**config.mk**
```make
export PLATFORM = asap7
export DESIGN_NAME = rf_requester_flat
export DESIGN_NICKNAME = d
export VERILOG_FILES = /design/src/rtl/rf_req_pkg.sv /design/src/rtl/rf_requester_if.sv /design/src/rtl/rf_req_arb.sv /design/src/rtl/rf_requester.sv /design/src/flat_wrapper.sv
export SDC_FILE = /design/constraint.sdc
export NUM_CORES = 1
export LEC_CHECK = 0
export ABC_AREA = 1
export BUFFER_PORTS_ARGS = -buffer_cell BUFx2_ASAP7_75t_R
export CAP_MARGIN = 25
export CORE_UTILIZATION = 51
export CORNER = BC
export DETAILED_ROUTE_END_ITERATION = 8
export MAX_ROUTING_LAYER = M5
export PLACE_DENSITY_LB_ADDON = 0.3
export SYNTH_ARGS = -nofsm -noshare
export SYNTH_HDL_FRONTEND = slang
export SYNTH_SLANG_ARGS = --single-unit
```
**constraint.sdc**
```tcl
# times in ps, capacitances in fF
create_clock -name clk -period 260 [get_ports clk]
set_clock_uncertainty 20 [all_clocks]
set_input_delay 39 -clock clk [delete_from_list [all_inputs] [get_ports clk]]
set_output_delay 39 -clock clk [all_outputs]
set_load 0.5 [all_outputs]
```
**src/rtl/rf_req_pkg.sv**
```systemverilog
// rtl/rf_req_pkg.sv - shared types and constants for the register-file requester
package rf_req_pkg;

  localparam int DEF_DW = 8;
  localparam int DEF_AW = 3;
  localparam logic [7:0] ERRCNT_MAX = 8'd255;

  typedef enum logic [2:0] {
    IDLE     = 3'd0,
    ISSUE_WR = 3'd1,
    ISSUE_RD = 3'd2,
    CAPTURE  = 3'd3,
    RESP     = 3'd4
  } state_t;

  typedef enum logic {
    GNT_WR = 1'b0,
    GNT_RD = 1'b1
  } grant_t;

endpackage

```
**src/rtl/rf_requester_if.sv**
```systemverilog
// rtl/rf_requester_if.sv - client-side write/read request and read response channels
interface rf_requester_if import rf_req_pkg::*; #(
  parameter int DW = DEF_DW,
  parameter int AW = DEF_AW
);
  logic          wr_valid;
  logic          wr_ready;
  logic [AW-1:0] wr_addr;
  logic [DW-1:0] wr_data;
  logic          rd_valid;
  logic          rd_ready;
  logic [AW-1:0] rd_addr;
  logic          rsp_valid;
  logic          rsp_ready;
  logic [DW-1:0] rsp_data;
  logic          rsp_err;

  modport master (
    output wr_valid, wr_addr, wr_data, rd_valid, rd_addr, rsp_ready,
    input  wr_ready, rd_ready, rsp_valid, rsp_data, rsp_err
  );

  modport slave (
    input  wr_valid, wr_addr, wr_data, rd_valid, rd_addr, rsp_ready,
    output wr_ready, rd_ready, rsp_valid, rsp_data, rsp_err
  );
endinterface

```
**src/rtl/rf_req_arb.sv**
```systemverilog
// rtl/rf_req_arb.sv - 2-way round-robin arbiter between write and read requests
module rf_req_arb import rf_req_pkg::*; (
  input  logic   clk,
  input  logic   resetn,
  input  logic   wr_valid,
  input  logic   rd_valid,
  input  logic   accept,
  output grant_t gnt
);
  grant_t last;

  // A contested request goes to whichever side lost the previous accepted grant.
  always_comb begin
    gnt = (last == GNT_RD) ? GNT_WR : GNT_RD;
    if (wr_valid && !rd_valid)
      gnt = GNT_WR;
    else if (rd_valid && !wr_valid)
      gnt = GNT_RD;
  end

  always_ff @(posedge clk or negedge resetn) begin
    if (!resetn)
      last <= GNT_RD;
    else if (accept)
      last <= gnt;
  end
endmodule

```
**src/rtl/rf_requester.sv**
```systemverilog
// rtl/rf_requester.sv - single-outstanding register-file requester; RF_REQ_ERRCNT_EN adds err_count
module rf_requester import rf_req_pkg::*; #(
  parameter int DW = DEF_DW,
  parameter int AW = DEF_AW
) (
  input  logic          clk,
  input  logic          resetn,
  rf_requester_if.slave bus,
  output logic          rf_wr,
  output logic          rf_rd,
  output logic [AW-1:0] rf_addr,
  output logic [DW-1:0] rf_din,
  input  logic [DW-1:0] rf_dout,
  input  logic          rf_error
`ifdef RF_REQ_ERRCNT_EN
  ,
  output logic [7:0]    err_count
`endif
);
  state_t state, state_nx;
  grant_t gnt;
  logic   wr_acc, rd_acc;

  rf_req_arb u_arb (
    .clk      (clk),
    .resetn   (resetn),
    .wr_valid (bus.wr_valid),
    .rd_valid (bus.rd_valid),
    .accept   (wr_acc | rd_acc),
    .gnt      (gnt)
  );

  // Accepts are derived from state and grant so they never loop through the ready outputs.
  assign wr_acc = (state == IDLE) && (gnt == GNT_WR) && bus.wr_valid;
  assign rd_acc = (state == IDLE) && (gnt == GNT_RD) && bus.rd_valid;

  always_ff @(posedge clk or negedge resetn) begin
    if (!resetn)
      state <= IDLE;
    else
      state <= state_nx;
  end

  always_comb begin
    state_nx      = state;
    bus.wr_ready  = 1'b0;
    bus.rd_ready  = 1'b0;
    bus.rsp_valid = 1'b0;
    rf_wr         = 1'b0;
    rf_rd         = 1'b0;
    case (state)
      IDLE: begin
        bus.wr_ready = (gnt == GNT_WR);
        bus.rd_ready = (gnt == GNT_RD);
        if (wr_acc)
          state_nx = ISSUE_WR;
        else if (rd_acc)
          state_nx = ISSUE_RD;
      end
      ISSUE_WR: begin
        rf_wr    = 1'b1;
        state_nx = IDLE;
      end
      ISSUE_RD: begin
        rf_rd    = 1'b1;
        state_nx = CAPTURE;
      end
      CAPTURE: state_nx = RESP;
      RESP: begin
        bus.rsp_valid = 1'b1;
        if (bus.rsp_ready)
          state_nx = IDLE;
      end
      default: state_nx = IDLE;
    endcase
  end

  always_ff @(posedge clk or negedge resetn) begin
    if (!resetn) begin
      rf_addr <= '0;
      rf_din  <= '0;
    end else if (wr_acc) begin
      rf_addr <= bus.wr_addr;
      rf_din  <= bus.wr_data;
    end else if (rd_acc) begin
      rf_addr <= bus.rd_addr;
    end
  end

  // Errored reads return zero data so a client never consumes garbage.
  always_ff @(posedge clk or negedge resetn) begin
    if (!resetn) begin
      bus.rsp_data <= '0;
      bus.rsp_err  <= 1'b0;
    end else if (state == CAPTURE) begin
      bus.rsp_err  <= rf_error;
      bus.rsp_data <= rf_error ? '0 : rf_dout;
    end
  end

`ifdef RF_REQ_ERRCNT_EN
  always_ff @(posedge clk or negedge resetn) begin
    if (!resetn)
      err_count <= '0;
    else if (rf_error && (err_count != ERRCNT_MAX))
      err_count <= err_count + 8'd1;
  end
`endif
endmodule
```
**src/flat_wrapper.sv**
```systemverilog
// flat-port wrapper written by rule: the top's interface ports become plain ports
module rf_requester_flat import rf_req_pkg::*;
#(
  parameter int DW = DEF_DW,
  parameter int AW = DEF_AW
)
  (clk, resetn, rf_wr, rf_rd, rf_addr, rf_din, rf_dout, rf_error, bus_wr_valid, bus_wr_addr, bus_wr_data, bus_rd_valid, bus_rd_addr, bus_rsp_ready, bus_wr_ready, bus_rd_ready, bus_rsp_valid, bus_rsp_data, bus_rsp_err);
  rf_requester_if #(.DW(DW), .AW(AW)) bus_i ();
  input  logic clk;
  input  logic resetn;
  output logic rf_wr;
  output logic rf_rd;
  output logic [AW-1:0] rf_addr;
  output logic [DW-1:0] rf_din;
  input  logic [DW-1:0] rf_dout;
  input  logic rf_error;
  input wire logic [$bits(bus_i.wr_valid)-1:0] bus_wr_valid;
  input wire logic [$bits(bus_i.wr_addr)-1:0] bus_wr_addr;
  input wire logic [$bits(bus_i.wr_data)-1:0] bus_wr_data;
  input wire logic [$bits(bus_i.rd_valid)-1:0] bus_rd_valid;
  input wire logic [$bits(bus_i.rd_addr)-1:0] bus_rd_addr;
  input wire logic [$bits(bus_i.rsp_ready)-1:0] bus_rsp_ready;
  output wire logic [$bits(bus_i.wr_ready)-1:0] bus_wr_ready;
  output wire logic [$bits(bus_i.rd_ready)-1:0] bus_rd_ready;
  output wire logic [$bits(bus_i.rsp_valid)-1:0] bus_rsp_valid;
  output wire logic [$bits(bus_i.rsp_data)-1:0] bus_rsp_data;
  output wire logic [$bits(bus_i.rsp_err)-1:0] bus_rsp_err;
  assign bus_i.wr_valid = bus_wr_valid;
  assign bus_i.wr_addr = bus_wr_addr;
  assign bus_i.wr_data = bus_wr_data;
  assign bus_i.rd_valid = bus_rd_valid;
  assign bus_i.rd_addr = bus_rd_addr;
  assign bus_i.rsp_ready = bus_rsp_ready;
  assign bus_wr_ready = bus_i.wr_ready;
  assign bus_rd_ready = bus_i.rd_ready;
  assign bus_rsp_valid = bus_i.rsp_valid;
  assign bus_rsp_data = bus_i.rsp_data;
  assign bus_rsp_err = bus_i.rsp_err;
  rf_requester #(.DW(DW), .AW(AW)) u_core (.clk(clk), .resetn(resetn), .bus(bus_i), .rf_wr(rf_wr), .rf_rd(rf_rd), .rf_addr(rf_addr), .rf_din(rf_din), .rf_dout(rf_dout), .rf_error(rf_error));
endmodule
```
Word level (Yosys, flattened, before mapping)
Index checks and enable logic that the tools add are counted.
{"block": "op_classes", "eq_ne": 6, "n_mux": 15, "n_bitwise": 2, "reduce_logical": 11}
{"operator": "$mux 3", "count": 5}
{"operator": "$pmux 3 s4", "count": 1}
{"operator": "$mux 1", "count": 8}
{"operator": "$mux 8", "count": 1}
{"operator": "$eq 3x2->1 const B", "count": 2}
{"operator": "$logic_and 1x1->1", "count": 6}
{"operator": "$eq 3x1->1 const B", "count": 1}
{"operator": "$eq 3x3->1 const B", "count": 1}
{"operator": "$logic_not 3->1", "count": 1}
{"operator": "$ne 3x1->1 const B", "count": 1}
{"operator": "$logic_not 1->1", "count": 2}
{"operator": "$ne 2x2->1 const B", "count": 1}
{"operator": "$reduce_and 2->1", "count": 1}
{"operator": "$reduce_bool 2->1", "count": 1}
{"operator": "$not 1->1", "count": 1}
{"operator": "$or 1x1->1", "count": 1}
{"block": "totals", "reg_bits": 24, "inputBits": 28, "out_inout_bits": 25, "wordCells": 40}

Depth between registers and ports, before layout
Gate-level depths: netlist of the first run.
{"block": "logic_depth", "word_depth": 9, "mapped_depth": 6, "depth_no_buf": 5}

Cells and area by module
Synthesis of the first run repeated with hierarchy kept, for this count alone.
{"block": "unflattened", "cells_unflattened": 120, "hier_area_um2": 17.642}
{"mod": "rf_requester", "n_inst": 1, "cells_each": 110, "area_each_um2": 16.548, "seq_area_each_um2": 8.719}
{"mod": "rf_req_arb", "n_inst": 1, "cells_each": 10, "area_each_um2": 1.094, "seq_area_each_um2": 0.379}

Least setup slack after synthesis of the first run
OpenSTA, ideal clock, no wires.
{"block": "synth_path", "path_kind": "reg2reg", "from": "register u_core.state[2]", "to": "register u_core.u_arb.last", "setup_ps": 14.7, "arrival_time_ps": 153.8, "required_ps": 225.3, "slack_ps": 71.5, "stages_incl_launch_ff": 6, "path_buffers": 1, "period_less_slack_ps": 188.5, "path_cell_list": "DFFASRHQNx1 > INVx1 > NOR2x2 > NAND2x2 > BUFx12f > OA21x2"}
{"block": "synth_between", "elab_chain_cells": 4, "word_cells_on_any_way": 6, "classes_between": "bitwise: 1; reduce/logical: 5"}
{"item": "from (decl)", "line": "rf_requester.sv:20", "source": "state_t state, state_nx;"}
{"item": "from (signal assigned)", "line": "rf_requester.sv:41", "source": "state <= state_nx;"}
{"item": "$logic_not 3->1 (*)", "line": "rf_requester.sv:34, rf_requester.sv:35"}
{"item": "$logic_and 1x1->1, on equally long branches (2 in series)", "line": "rf_requester.sv:34, rf_requester.sv:35"}
{"item": "$or 1x1->1 (*)", "line": "rf_requester.sv:29", "source": ".accept (wr_acc | rd_acc),"}
{"item": "to (signal assigned)", "line": "rf_req_arb.sv:25", "source": "last <= gnt;"}
{"item": "to (decl)", "line": "rf_req_arb.sv:10", "source": "grant_t last;"}
Every way passes the cells marked *; elsewhere a longest branch is shown, timed or not.
A chain may end at the register's enable or synchronous reset.

Worst setup path after layout of the first run
{"block": "layout_path", "from": "register u_core.state[1]", "to": "output port bus_wr_ready"}
{"block": "layout_between", "elab_chain_cells": 2}
{"item": "$logic_not 3->1", "line": "rf_requester.sv:51", "source": "case (state)"}
{"item": "$mux 1", "line": "rf_requester.sv:51"}
{"item": "to (decl)", "line": "flat_wrapper.sv:23", "source": "output wire logic [$bits(bus_i.wr_ready)-1:0] bus_wr_ready;"}
Every way passes these cells.

==> results.md, run 1 <==
| Quantity | Reported | Unit |
| --- | --- | --- |
| Initial Util | 53.7 | % |
| Buffers on Ports | 52 | - |
| Routed wire length | 336 | µm |
| Time the final worst path needs with I/O delays and setup | 244 | ps |
| First-pass GRT wire length | 591 | µm |
| Critical path fanouts, max | 8 | - |
| Switching power total | 0.310 | mW |
| Post-synthesis to final-layout area growth | 37.8 | % |
| Final hold slack | -0.290 | ps |
| Vertical extent of the die | 8.18 | µm |
| Count of filler cells inserted in the layout | 218 | - |
| Cell area after placement | 25.0 | µm² |
| R2R Path Start | u_core.state[2]$_DFFE_PN0P_ | - |
| Yosys cell types | 19 | - |
| Area used by multi-input combinational logic | 7.65 | µm² |
| Setup repair after global routing missed its margin | false | - |
| Max clock buf depth | 2 | - |
| Clock Root Buffer | BUFx2_ASAP7_75t_R | - |
| Result of the run | finished with violations | - |
| Internal Power | 0.428 | mW |
| Net switching share of the total power | 42.0 | % |
| Site Rows | 22 | - |
| Die Outline Area | 66.8 | µm² |
| Peak ir drop on the vdd network | 0.00884 | V |
| Wire length on M2 | 117 | µm |
| Endpoint kind of the worst setup timing path | primary output | - |
| Half-perimeter wire length after detailed placement | 265 | µm |
| Data arrival at the endpoint of the critical path | 185 | ps |
| Total of endpoints with negative setup slack in the final report | 0 | - |
| Power Density | 27,500 | nW/µm² |
| Pin count of the biggest net entering global routing | 25 | - |
| GRT Util Overall | 8.83 | % |
| Initial DRC Count | 30 | - |
| Final cell area excluding filler cells | 26.8 | µm² |
| Horizontal extent of the die | 8.18 | µm |
| Actual transition at the worst max-transition pin | 79.5 | ps |
| Clock input transition at the sequential cells of the worst setup and hold paths | 31 | ps |
| Highest routing layer actually used | M5 | - |
| Average vias per placed instance | 4.94 | - |
| Post-Place Setup Slack | 60.0 | ps |
| Placer Congestion | 0.546 | - |
| Register area | 9.10 | µm² |
| Number of clock buffers inserted by TritonCTS | 3 | - |
| Highest clock rate | 4.10 | GHz |
| Routed wire length on M3 | 168 | µm |
| Final routed wire length divided by cell count | 1.16 | µm |
| Slack of the worst reg-to-reg path | 60 | ps |
| Clock latency reported for the late side of the worst-skew pair | 36 | ps |
| Summed negative setup slack over all endpoints | 0 | ps |
| Clock tree from TritonCTS | done | - |
| Drc violations | 0 | - |
| Num Clock Sinks | 24 | - |
| Sequential power share | 37.2 | % |
| Number of diodes | 0 | - |
| Part of the total power dissipated in the clock network | 8.3 | % |
| Residual antenna-violating net count after detailed routing | 0 | - |
| Number of maximum-capacitance constraint violations | 0 | - |
| Fin crit share | 93.9 | % |
| Via count of the first global-routing pass | 1,416 | - |
| Warnings, synthesis | 1 | - |
| I/O pin cnt | 53 | - |
| Worst R2R Path Depth | 5 | - |
| Post-Syn Instances | 150 | - |
| Critical register-to-register path endpoint | u_core.rf_din[3]$_DFFE_PN0P_ | - |
| Cell area after technology mapping | 19.5 | µm² |
| Core footprint | 36.2 | µm² |
| M4 routed WL | 26 | µm |
| Final critical-path setup slack | 15.8 | ps |
| Combinational share of power | 54.5 | % |
| Final Hold Violating Endpoints | 2 | - |
| Total vias in the final route | 1,434 | - |
| Number of detailed-route iterations in the first pass | 4 | - |
| Data required time at the worst endpoint | 201 | ps |
| LEAKAGE | 11.5 | nW |
| Synthesized flop and latch total | 24 | - |
| Relative slew slack | 75.1 | % |
| Level count of the clock H-tree | 1 | - |
| Sort of element at the start of the critical path | register | - |
| Share of final-layout standard cells stronger than drive strength 1 | 34.1 | % |
| Type of the most critical hold path | input pin to asynchronous set/reset pin | - |
| Post-CTS setup-driven buffer insertion count | 0 | - |
| Average footprint of a synthesized cell | 0.130 | µm² |
| Sum of overflow across all layers after global routing | 0 | - |
| Violated checks | negative hold slack | - |
| Number of nets in the layout | 275 | - |
| Start-to-end type of the worst setup path | register to primary output | - |
| Max Transition Viols Final | 0 | - |
| Part of the Yosys area used for sequential elements | 46.8 | % |
[cell families (layout without fill, tap and decap cells)]
logic type | after synthesis | count (layout) | synth area share, %
buffers and inverters | 52 | 125 | 13.6
AND/OR/NAND/NOR | 45 | 45 | 22.7
AO/OA/AOI/OAI | 28 | 28 | 16.6
flip-flops | 24 | 24 | 46.8
other | 1 | 24 | 0.225
[layout by cell type (no fill, tap or decap), drive strengths merged]
master / synthesis / layout
AOI21: 2 / 2
NAND3: 2 / 2
NOR3: 2 / 2
AND3: 1 / 1
BUF: 4 / 76
OAI21: 24 / 24
OR3: 1 / 1
OR4: 1 / 1
AND2: 2 / 2
NAND2: 30 / 30
NOR2: 6 / 6
DFFASRHQN: 24 / 24
OA21: 2 / 2
INV: 48 / 49
TIEHI: 1 / 24
[critical path, stage by stage, from the launching register on]
cell and delay [ps]:
DFFASRHQNx1_ASAP7_75t_R 65, NAND3x1_ASAP7_75t_R 48, NOR2x1_ASAP7_75t_R 17, BUFx2_ASAP7_75t_R 17
[layer usage]
layer	GRT usage [%]	vias up
M1	-	600
M2	13.5	726
M3	14.1	74
M4	2.85	34
M5	2.66	0
M6	-	0
M7	-	-
[cells in the mapped netlist (all sizes together)]
| cell | n | share of area, % |
|---|---|---|
| NOR3 | 2 | 1.6 |
| OR3 | 1 | 0.45 |
| NOR2 | 6 | 3.0 |
| BUF | 4 | 2.8 |
| TIEHI | 1 | 0.22 |
| DFFASRHQN | 24 | 47 |
| AND2 | 2 | 0.90 |
| OR4 | 1 | 0.52 |
| AOI21 | 2 | 1.2 |
| INV | 48 | 11 |
| AND3 | 1 | 0.45 |
| OA21 | 2 | 1.0 |
| NAND2 | 30 | 14 |
| NAND3 | 2 | 1.6 |
| OAI21 | 24 | 14 |
[through the flow]
stage               utilization [%]  instances  power (mW)
CTS                            73.9        290       0.745
finish                         73.9        290       0.738
floorplan                         -        173       0.584
detailed placement             68.9        265       0.680
global placement               68.9        265       0.675
global route                   73.9        290       0.773
[flip-flops by register name, indices dropped and copies added (netlist names)]
signal	count
u_core.u_arb.last	1
u_core.rf_din	8
u_core.state	3
u_core.bus.rsp_err	1
u_core.bus.rsp_data	8
u_core.rf_addr	3
[power by group through the flow]
stage	clock (mW)	sequential, mW	combinational, mW
floorplan	0	0.271	0.313
global placement	0	0.279	0.397
detailed placement	0	0.280	0.399
CTS	0.0619	0.276	0.408
global route	0.0656	0.279	0.429
finish	0.0610	0.275	0.402
[final cells by class]
type	instances	area share, %
multi-input combinational	73	28.6
timing repair buffer	73	19.9
sequential	24	33.9
tie	24	3.92
clock inverter	1	0.272
clock buffer	3	0.816
inverter	48	7.83
tap	44	4.79
[worst max path at each step]
stage / start / endpoint / slack (ps)
floorplan: u_core.state[2]$_DFFE_PN0P_ / u_core.u_arb.last$_DFFE_PN1P_ / 71
global placement: u_core.state[0]$_DFFE_PN0P_ / bus_wr_ready / 61
detailed placement: u_core.state[1]$_DFFE_PN0P_ / bus_wr_ready / 60
CTS: u_core.state[1]$_DFFE_PN0P_ / bus_wr_ready / 16
global route: u_core.state[1]$_DFFE_PN0P_ / bus_wr_ready / 10
finish: u_core.state[1]$_DFFE_PN0P_ / bus_wr_ready / 16
[timing repair]
| item | in CTS | in global routing |
|---|---|---|
| hold buffers | 21 | 0 |
| gates resized for setup | 0 | 0 |
| hold endpoints to repair | 43 | 0 |
| endpoints found under the setup margin | 0 | 0 |
No activity file was read; power rests on OpenSTA's default activity.
==> run 2: changes to the inputs <==
- CORE_UTILIZATION: 51 -> 40
==> run 2 against run 1 <==
  * The run still ends with negative hold slack unresolved
  * Non-clock buffer count stayed put
  * Final cell count increased by 2.1%
  * Global-route usage shrank 1.3 points
  * Largest cell class unchanged
  * Routed wire length rose by 0.89%
  * Die area up 20%
  * Via count shrank 1.0%
  * Critical path type unchanged
==> results.md, run 2 (synthesis results as in run 1) <==
| Quantity | Reported | Unit |
| --- | --- | --- |
| Result of the run | finished with violations | - |
| Violated checks | negative hold slack | - |
| Sum of overflow across all layers after global routing | 0 | - |
| Setup repair after global routing missed its margin | false | - |
| GRT Util Overall | 7.52 | % |
| Post-synthesis to final-layout area growth | 39.2 | % |
| Max clock buf depth | 2 | - |
| Number of detailed-route iterations in the first pass | 2 | - |
| Average vias per placed instance | 4.79 | - |
| Time the final worst path needs with I/O delays and setup | 243 | ps |
| Initial DRC Count | 16 | - |
| Commonest cells after routing, fill and taps aside | BUFx2_ASAP7_75t_R (76), INVx1_ASAP7_75t_R (48), NAND2x1_ASAP7_75t_R (28) | - |
| Pin count of the biggest net entering global routing | 25 | - |
| Fin crit share | 93.5 | % |
| Part of the total power dissipated in the clock network | 9.8 | % |
| Buffers on Ports | 52 | - |
| Delay-heaviest family, CP | flip-flops | - |
| Cell area after placement | 25.2 | µm² |
| Most frequent standard cell in the layout excluding fill and tap cells | BUFx2_ASAP7_75t_R | - |
| Sort of element at the start of the critical path | register | - |
| Final instance count without filler cells | 296 | - |
| Total of endpoints with negative setup slack in the final report | 0 | - |
| Max Transition Viols Final | 0 | - |
| Clock tree from TritonCTS | done | - |
| First-pass GRT wire length | 592 | µm |
| Combinational share of power | 53.6 | % |
| Peak ir drop on the vdd network | 0.00451 | V |
| Internal Power | 0.443 | mW |
| Number of nets in the layout | 275 | - |
| Post-Place Setup Slack | 60.3 | ps |
| Placer Congestion | 0.550 | - |
| Start-to-end type of the worst setup path | register to primary output | - |
| Clock Root Buffer | BUFx2_ASAP7_75t_R | - |
| Highest clock rate | 4.11 | GHz |
| Endpoint kind of the worst setup timing path | primary output | - |
| Sequential power share | 36.6 | % |
| Share of final-layout standard cells stronger than drive strength 1 | 34.1 | % |
| LEAKAGE | 11.7 | nW |
| Post-cts gate resize count | 0 | - |
| Largest regs | u_core.bus.rsp_data: 8 flops, u_core.rf_din: 8 flops | - |
| Data required time at the worst endpoint | 201 | ps |
| Vertical extent of the die | 8.97 | µm |
| Number of diodes | 0 | - |
| Routed wire length on M3 | 158 | µm |
| Power Density | 27,700 | nW/µm² |
| Routed wire length | 339 | µm |
| Switching power total | 0.308 | mW |
| Final cell area excluding filler cells | 27.1 | µm² |
| CP Buf/Inv Count | 1 | - |
| Cells along the critical path | NAND3x1 > NOR2x1 > BUFx2 | - |
| Type of the most critical hold path | input pin to asynchronous set/reset pin | - |
| Initial Util | 41.7 | % |
| Summed negative setup slack over all endpoints | 0 | ps |
| Die Outline Area | 80.5 | µm² |
| Final Hold Violating Endpoints | 1 | - |
| Total vias in the final route | 1,419 | - |
| Drc violations | 0 | - |
| Relative slew slack | 74.3 | % |
| Site Rows | 25 | - |
| Net switching share of the total power | 41.0 | % |
| Via count of the first global-routing pass | 1,466 | - |
| Maximum single-stage delay on the critical path | 66 | ps |
| Final hold slack | -0.681 | ps |
| Core footprint | 46.7 | µm² |
| Number of maximum-capacitance constraint violations | 0 | - |
| Clock input transition at the sequential cells of the worst setup and hold paths | 29 | ps |
| M4 routed WL | 32 | µm |
| Residual antenna-violating net count after detailed routing | 0 | - |
| Number of clock buffers inserted by TritonCTS | 3 | - |
| Clock latency reported for the late side of the worst-skew pair | 36 | ps |
| Highest-delay cell along the critical path | DFFASRHQNx1_ASAP7_75t_R | - |
| Horizontal extent of the die | 8.97 | µm |
| Number of cells after detailed placement | 271 | - |
| Half-perimeter wire length after detailed placement | 271 | µm |
| Wire length on M2 | 124 | µm |
| Actual transition at the worst max-transition pin | 82.3 | ps |
| Data arrival at the endpoint of the critical path | 184 | ps |
| I/O pin cnt | 53 | - |
| Num Clock Sinks | 24 | - |
| Final critical-path setup slack | 17.0 | ps |
| Level count of the clock H-tree | 1 | - |
| Critical path fanouts, max | 8 | - |
| Final routed wire length divided by cell count | 1.15 | µm |
## run 2: cell count changes in the layout (fill, tap and decap cells not counted)
cell	before	now
BUFx8_ASAP7_75t_R	0	1
INVx3_ASAP7_75t_R	1	0
## run 2: metrics by stage
step	power (mW)	utilization (%)
finish	0.751	58.0
global route	0.788	58.0
CTS	0.760	58.0
detailed placement	0.680	53.9
global placement	0.678	53.9
floorplan	0.584	-
## run 2: worst reg2reg max path: cells and delay by family (launching register included)
| family | cells | stage delay (ps) |
|---|---|---|
| simple gates | 4 | 95 |
| compound gates | 1 | 8 |
| flops | 1 | 66 |
## run 2: path summary, 6_finish.rpt
path | from | to | slack [ps] | cells past startpoint
setup reg to reg | u_core.state[0]$_DFFE_PN0P_ | u_core.rf_din[3]$_DFFE_PN0P_ | 58 | 5
hold reg to reg | u_core.rf_addr[1]$_DFFE_PN0P_ | u_core.rf_addr[1]$_DFFE_PN0P_ | 26 | 3
hold / removal | resetn | u_core.bus.rsp_data[1]$_DFFE_PN0P_ | -0.7 | 2
max in group asynchronous | resetn | u_core.u_arb.last$_DFFE_PN1P_ | 181 | 2
min in group clk | bus_wr_data[0] | u_core.rf_din[0]$_DFFE_PN0P_ | 2 | 4
setup / recovery | u_core.state[0]$_DFFE_PN0P_ | bus_wr_ready | 17 | 3
## run 2: layer usage
layer / part of all wire [%] / GRT usage [%]
M6: 0 / -
M2: 37 / 12.0
M5: 7.1 / 2.58
M7: 0 / -
M4: 9.4 / 2.62
M3: 47 / 11.1
## run 2: cell type report
class                      instances  area, µm²
sequential                        24       9.10
tie                               24       1.05
clock buffer                       4      0.394
multi-input combinational         73       7.65
inverter                          48       2.10
timing repair buffer              73       5.32
tap                               50       1.46
fill                             280       19.6
## run 2: repair_timing
| action | 4_1_cts | 5_1_grt |
|---|---|---|
| endpoints found under the hold margin | 43 | 0 |
| setup buffers | 0 | 0 |
| hold buffers | 21 | 0 |
| setup endpoints to repair | 0 | 0 |
## run 2: power by group through the flow
| stage | Clock, mW | Sequential (mW) | Combinational [mW] |
|---|---|---|---|
| finish | 0.0738 | 0.275 | 0.402 |
| global route | 0.0796 | 0.280 | 0.429 |
| CTS | 0.0758 | 0.276 | 0.408 |
| detailed placement | 0 | 0.280 | 0.400 |
| global placement | 0 | 0.279 | 0.399 |
| floorplan | 0 | 0.271 | 0.313 |
==> run 3: changes to the inputs <==
- MAX_ROUTING_LAYER: M5 -> unset
==> run 3 against run 2 <==
  * The run now ends clean
  * Final cell count is 3.4% higher
  * Final area is 2.3% higher
  * Critical path depth did not move
  * Critical path type unchanged
==> results.md, run 3 (synthesis results as in run 1) <==
| Quantity | Reported | Unit |
| --- | --- | --- |
| Routed wire length on M3 | 174 | µm |
| First-pass GRT wire length | 594 | µm |
| Sum of overflow across all layers after global routing | 0 | - |
| Final instance count without filler cells | 306 | - |
| Relative slew slack | 75.6 | % |
| Post-synthesis to final-layout area growth | 42.4 | % |
| Post-cts gate resize count | 0 | - |
| Highest clock rate | 4.09 | GHz |
| LEAKAGE | 12.0 | nW |
| # hold bufs at CTS | 23 | - |
| Number of maximum-capacitance constraint violations | 0 | - |
| Max Transition Viols Final | 0 | - |
| Summed negative setup slack over all endpoints | 0 | ps |
| Num Clock Sinks | 24 | - |
| Largest regs | u_core.bus.rsp_data: 8 flops, u_core.rf_din: 8 flops | - |
| CP Buf/Inv Count | 1 | - |
| Critical path fanouts, max | 8 | - |
| Final routed wire length divided by cell count | 1.18 | µm |
| Placer Congestion | 0.512 | - |
| Endpoint kind of the worst setup timing path | primary output | - |
| Setup repair after global routing missed its margin | false | - |
| Cells along the critical path | NAND3x1 > NOR2x1 > BUFx2 | - |
| Final critical-path setup slack | 15.7 | ps |
| Level count of the clock H-tree | 1 | - |
| Clock input transition at the sequential cells of the worst setup and hold paths | 30 | ps |
| M4 routed WL | 32 | µm |
| Internal Power | 0.431 | mW |
| Time the final worst path needs with I/O delays and setup | 244 | ps |
| Share of final-layout standard cells stronger than drive strength 1 | 36.7 | % |
| Pin count of the biggest net entering global routing | 24 | - |
| Result of the run | finished clean | - |
| Number of detailed-route iterations in the first pass | 2 | - |
| Drc violations | 0 | - |
| Post-CTS setup-driven buffer insertion count | 0 | - |
| Die Outline Area | 80.5 | µm² |
| Site Rows | 25 | - |
| Wire length on M2 | 127 | µm |
| Type of the most critical hold path | input pin to register | - |
| Clock latency reported for the late side of the worst-skew pair | 36 | ps |
| Routed wire length | 360 | µm |
| Cell area after placement | 25.2 | µm² |
| Core footprint | 46.7 | µm² |
| Number of nets in the layout | 285 | - |
| Final hold slack | 1.35 | ps |
| Sort of element at the start of the critical path | register | - |
| Power Density | 26,800 | nW/µm² |
| Total of endpoints with negative setup slack in the final report | 0 | - |
| Data arrival at the endpoint of the critical path | 185 | ps |
| Actual transition at the worst max-transition pin | 78.0 | ps |
| Initial DRC Count | 13 | - |
| Combinational share of power | 54.7 | % |
| Half-perimeter wire length after detailed placement | 271 | µm |
| I/O pin cnt | 53 | - |
| Max clock buf depth | 2 | - |
| Via count of the first global-routing pass | 1,446 | - |
| Peak ir drop on the vdd network | 0.00386 | V |
| Final cell area excluding filler cells | 27.7 | µm² |
| Switching power total | 0.313 | mW |
| Maximum single-stage delay on the critical path | 66 | ps |
| Data required time at the worst endpoint | 201 | ps |
| Part of the total power dissipated in the clock network | 8.3 | % |
| Average vias per placed instance | 4.79 | - |
| Final Hold Violating Endpoints | 0 | - |
| GRT Util Overall | 5.83 | % |
| Number of diodes | 0 | - |
| Clock Root Buffer | BUFx2_ASAP7_75t_R | - |
| Initial Util | 41.7 | % |
| Start-to-end type of the worst setup path | register to primary output | - |
| Total vias in the final route | 1,467 | - |
| Number of clock buffers inserted by TritonCTS | 3 | - |
| Highest-delay cell along the critical path | DFFASRHQNx1_ASAP7_75t_R | - |
| Residual antenna-violating net count after detailed routing | 0 | - |
| Commonest cells after routing, fill and taps aside | BUFx2_ASAP7_75t_R (86), INVx1_ASAP7_75t_R (48), NAND2x1_ASAP7_75t_R (28) | - |
| Delay-heaviest family, CP | flip-flops | - |
| Net switching share of the total power | 42.1 | % |
| Number of cells after detailed placement | 271 | - |
| Fin crit share | 94.0 | % |
| Sequential power share | 37.0 | % |
| Post-Place Setup Slack | 59.5 | ps |
| Clock tree from TritonCTS | done | - |
| Vertical extent of the die | 8.97 | µm |
| Horizontal extent of the die | 8.97 | µm |
| Buffers on Ports | 52 | - |
| Most frequent standard cell in the layout excluding fill and tap cells | BUFx2_ASAP7_75t_R | - |
## run 3: worst register-to-register path: cells and delay by family (launching register included)
family	cells	stage delay [ps]
DFF	1	62
AOI/OAI and AO/OA	1	29
buffers and inverters	1	24
and+or+nand+nor	2	56
## run 3: metal layers
metal  global-route usage [%]  vias up
M7                          0        -
M1                          -      620
M2                       12.0      733
M5                       3.02        2
M3                       11.1       75
M4                       2.57       37
M6                          0        0
## run 3: layout make-up
type                            instances  area (µm²)
Inverter                               48        2.10
Multi-Input combinational cell         73        7.65
Clock buffer                            3       0.219
Fill cell                             287        19.0
Tap cell                               50        1.46
Clock inverter                          1      0.0729
Timing Repair Buffer                   83        6.05
Tie cell                               24        1.05
Sequential cell                        24        9.10
## run 3: power by group through the flow
stage | clock, mW | sequential [mW] | combinational [mW]
global placement | 0 | 0.279 | 0.398
CTS | 0.0633 | 0.276 | 0.409
detailed placement | 0 | 0.280 | 0.400
global route | 0.0673 | 0.280 | 0.433
floorplan | 0 | 0.271 | 0.313
finish | 0.0618 | 0.275 | 0.406
## run 3: final timing paths
path,startpoint,endpoint,slack [ps],cells past startpoint
setup reg to reg,u_core.state[2]$_DFFE_PN0P_,u_core.u_arb.last$_DFFE_PN1P_,58,4
min in group asynchronous,resetn,u_core.bus.rsp_data[1]$_DFFE_PN0P_,10,3
setup / recovery,u_core.state[0]$_DFFE_PN0P_,bus_wr_ready,16,3
hold reg to reg,u_core.rf_addr[1]$_DFFE_PN0P_,u_core.rf_addr[1]$_DFFE_PN0P_,26,3
max in group asynchronous,resetn,u_core.rf_din[4]$_DFFE_PN0P_,166,4
hold / removal,bus_wr_data[0],u_core.rf_din[0]$_DFFE_PN0P_,1,4
## run 3: per-stage QoR
step	total power [mW]	utilization, %
6_report	0.744	59.4
2_1_floorplan	0.584	-
3_5_place_dp	0.680	53.9
5_1_grt	0.780	59.4
4_1_cts	0.748	58.1
3_3_place_gp	0.677	53.9
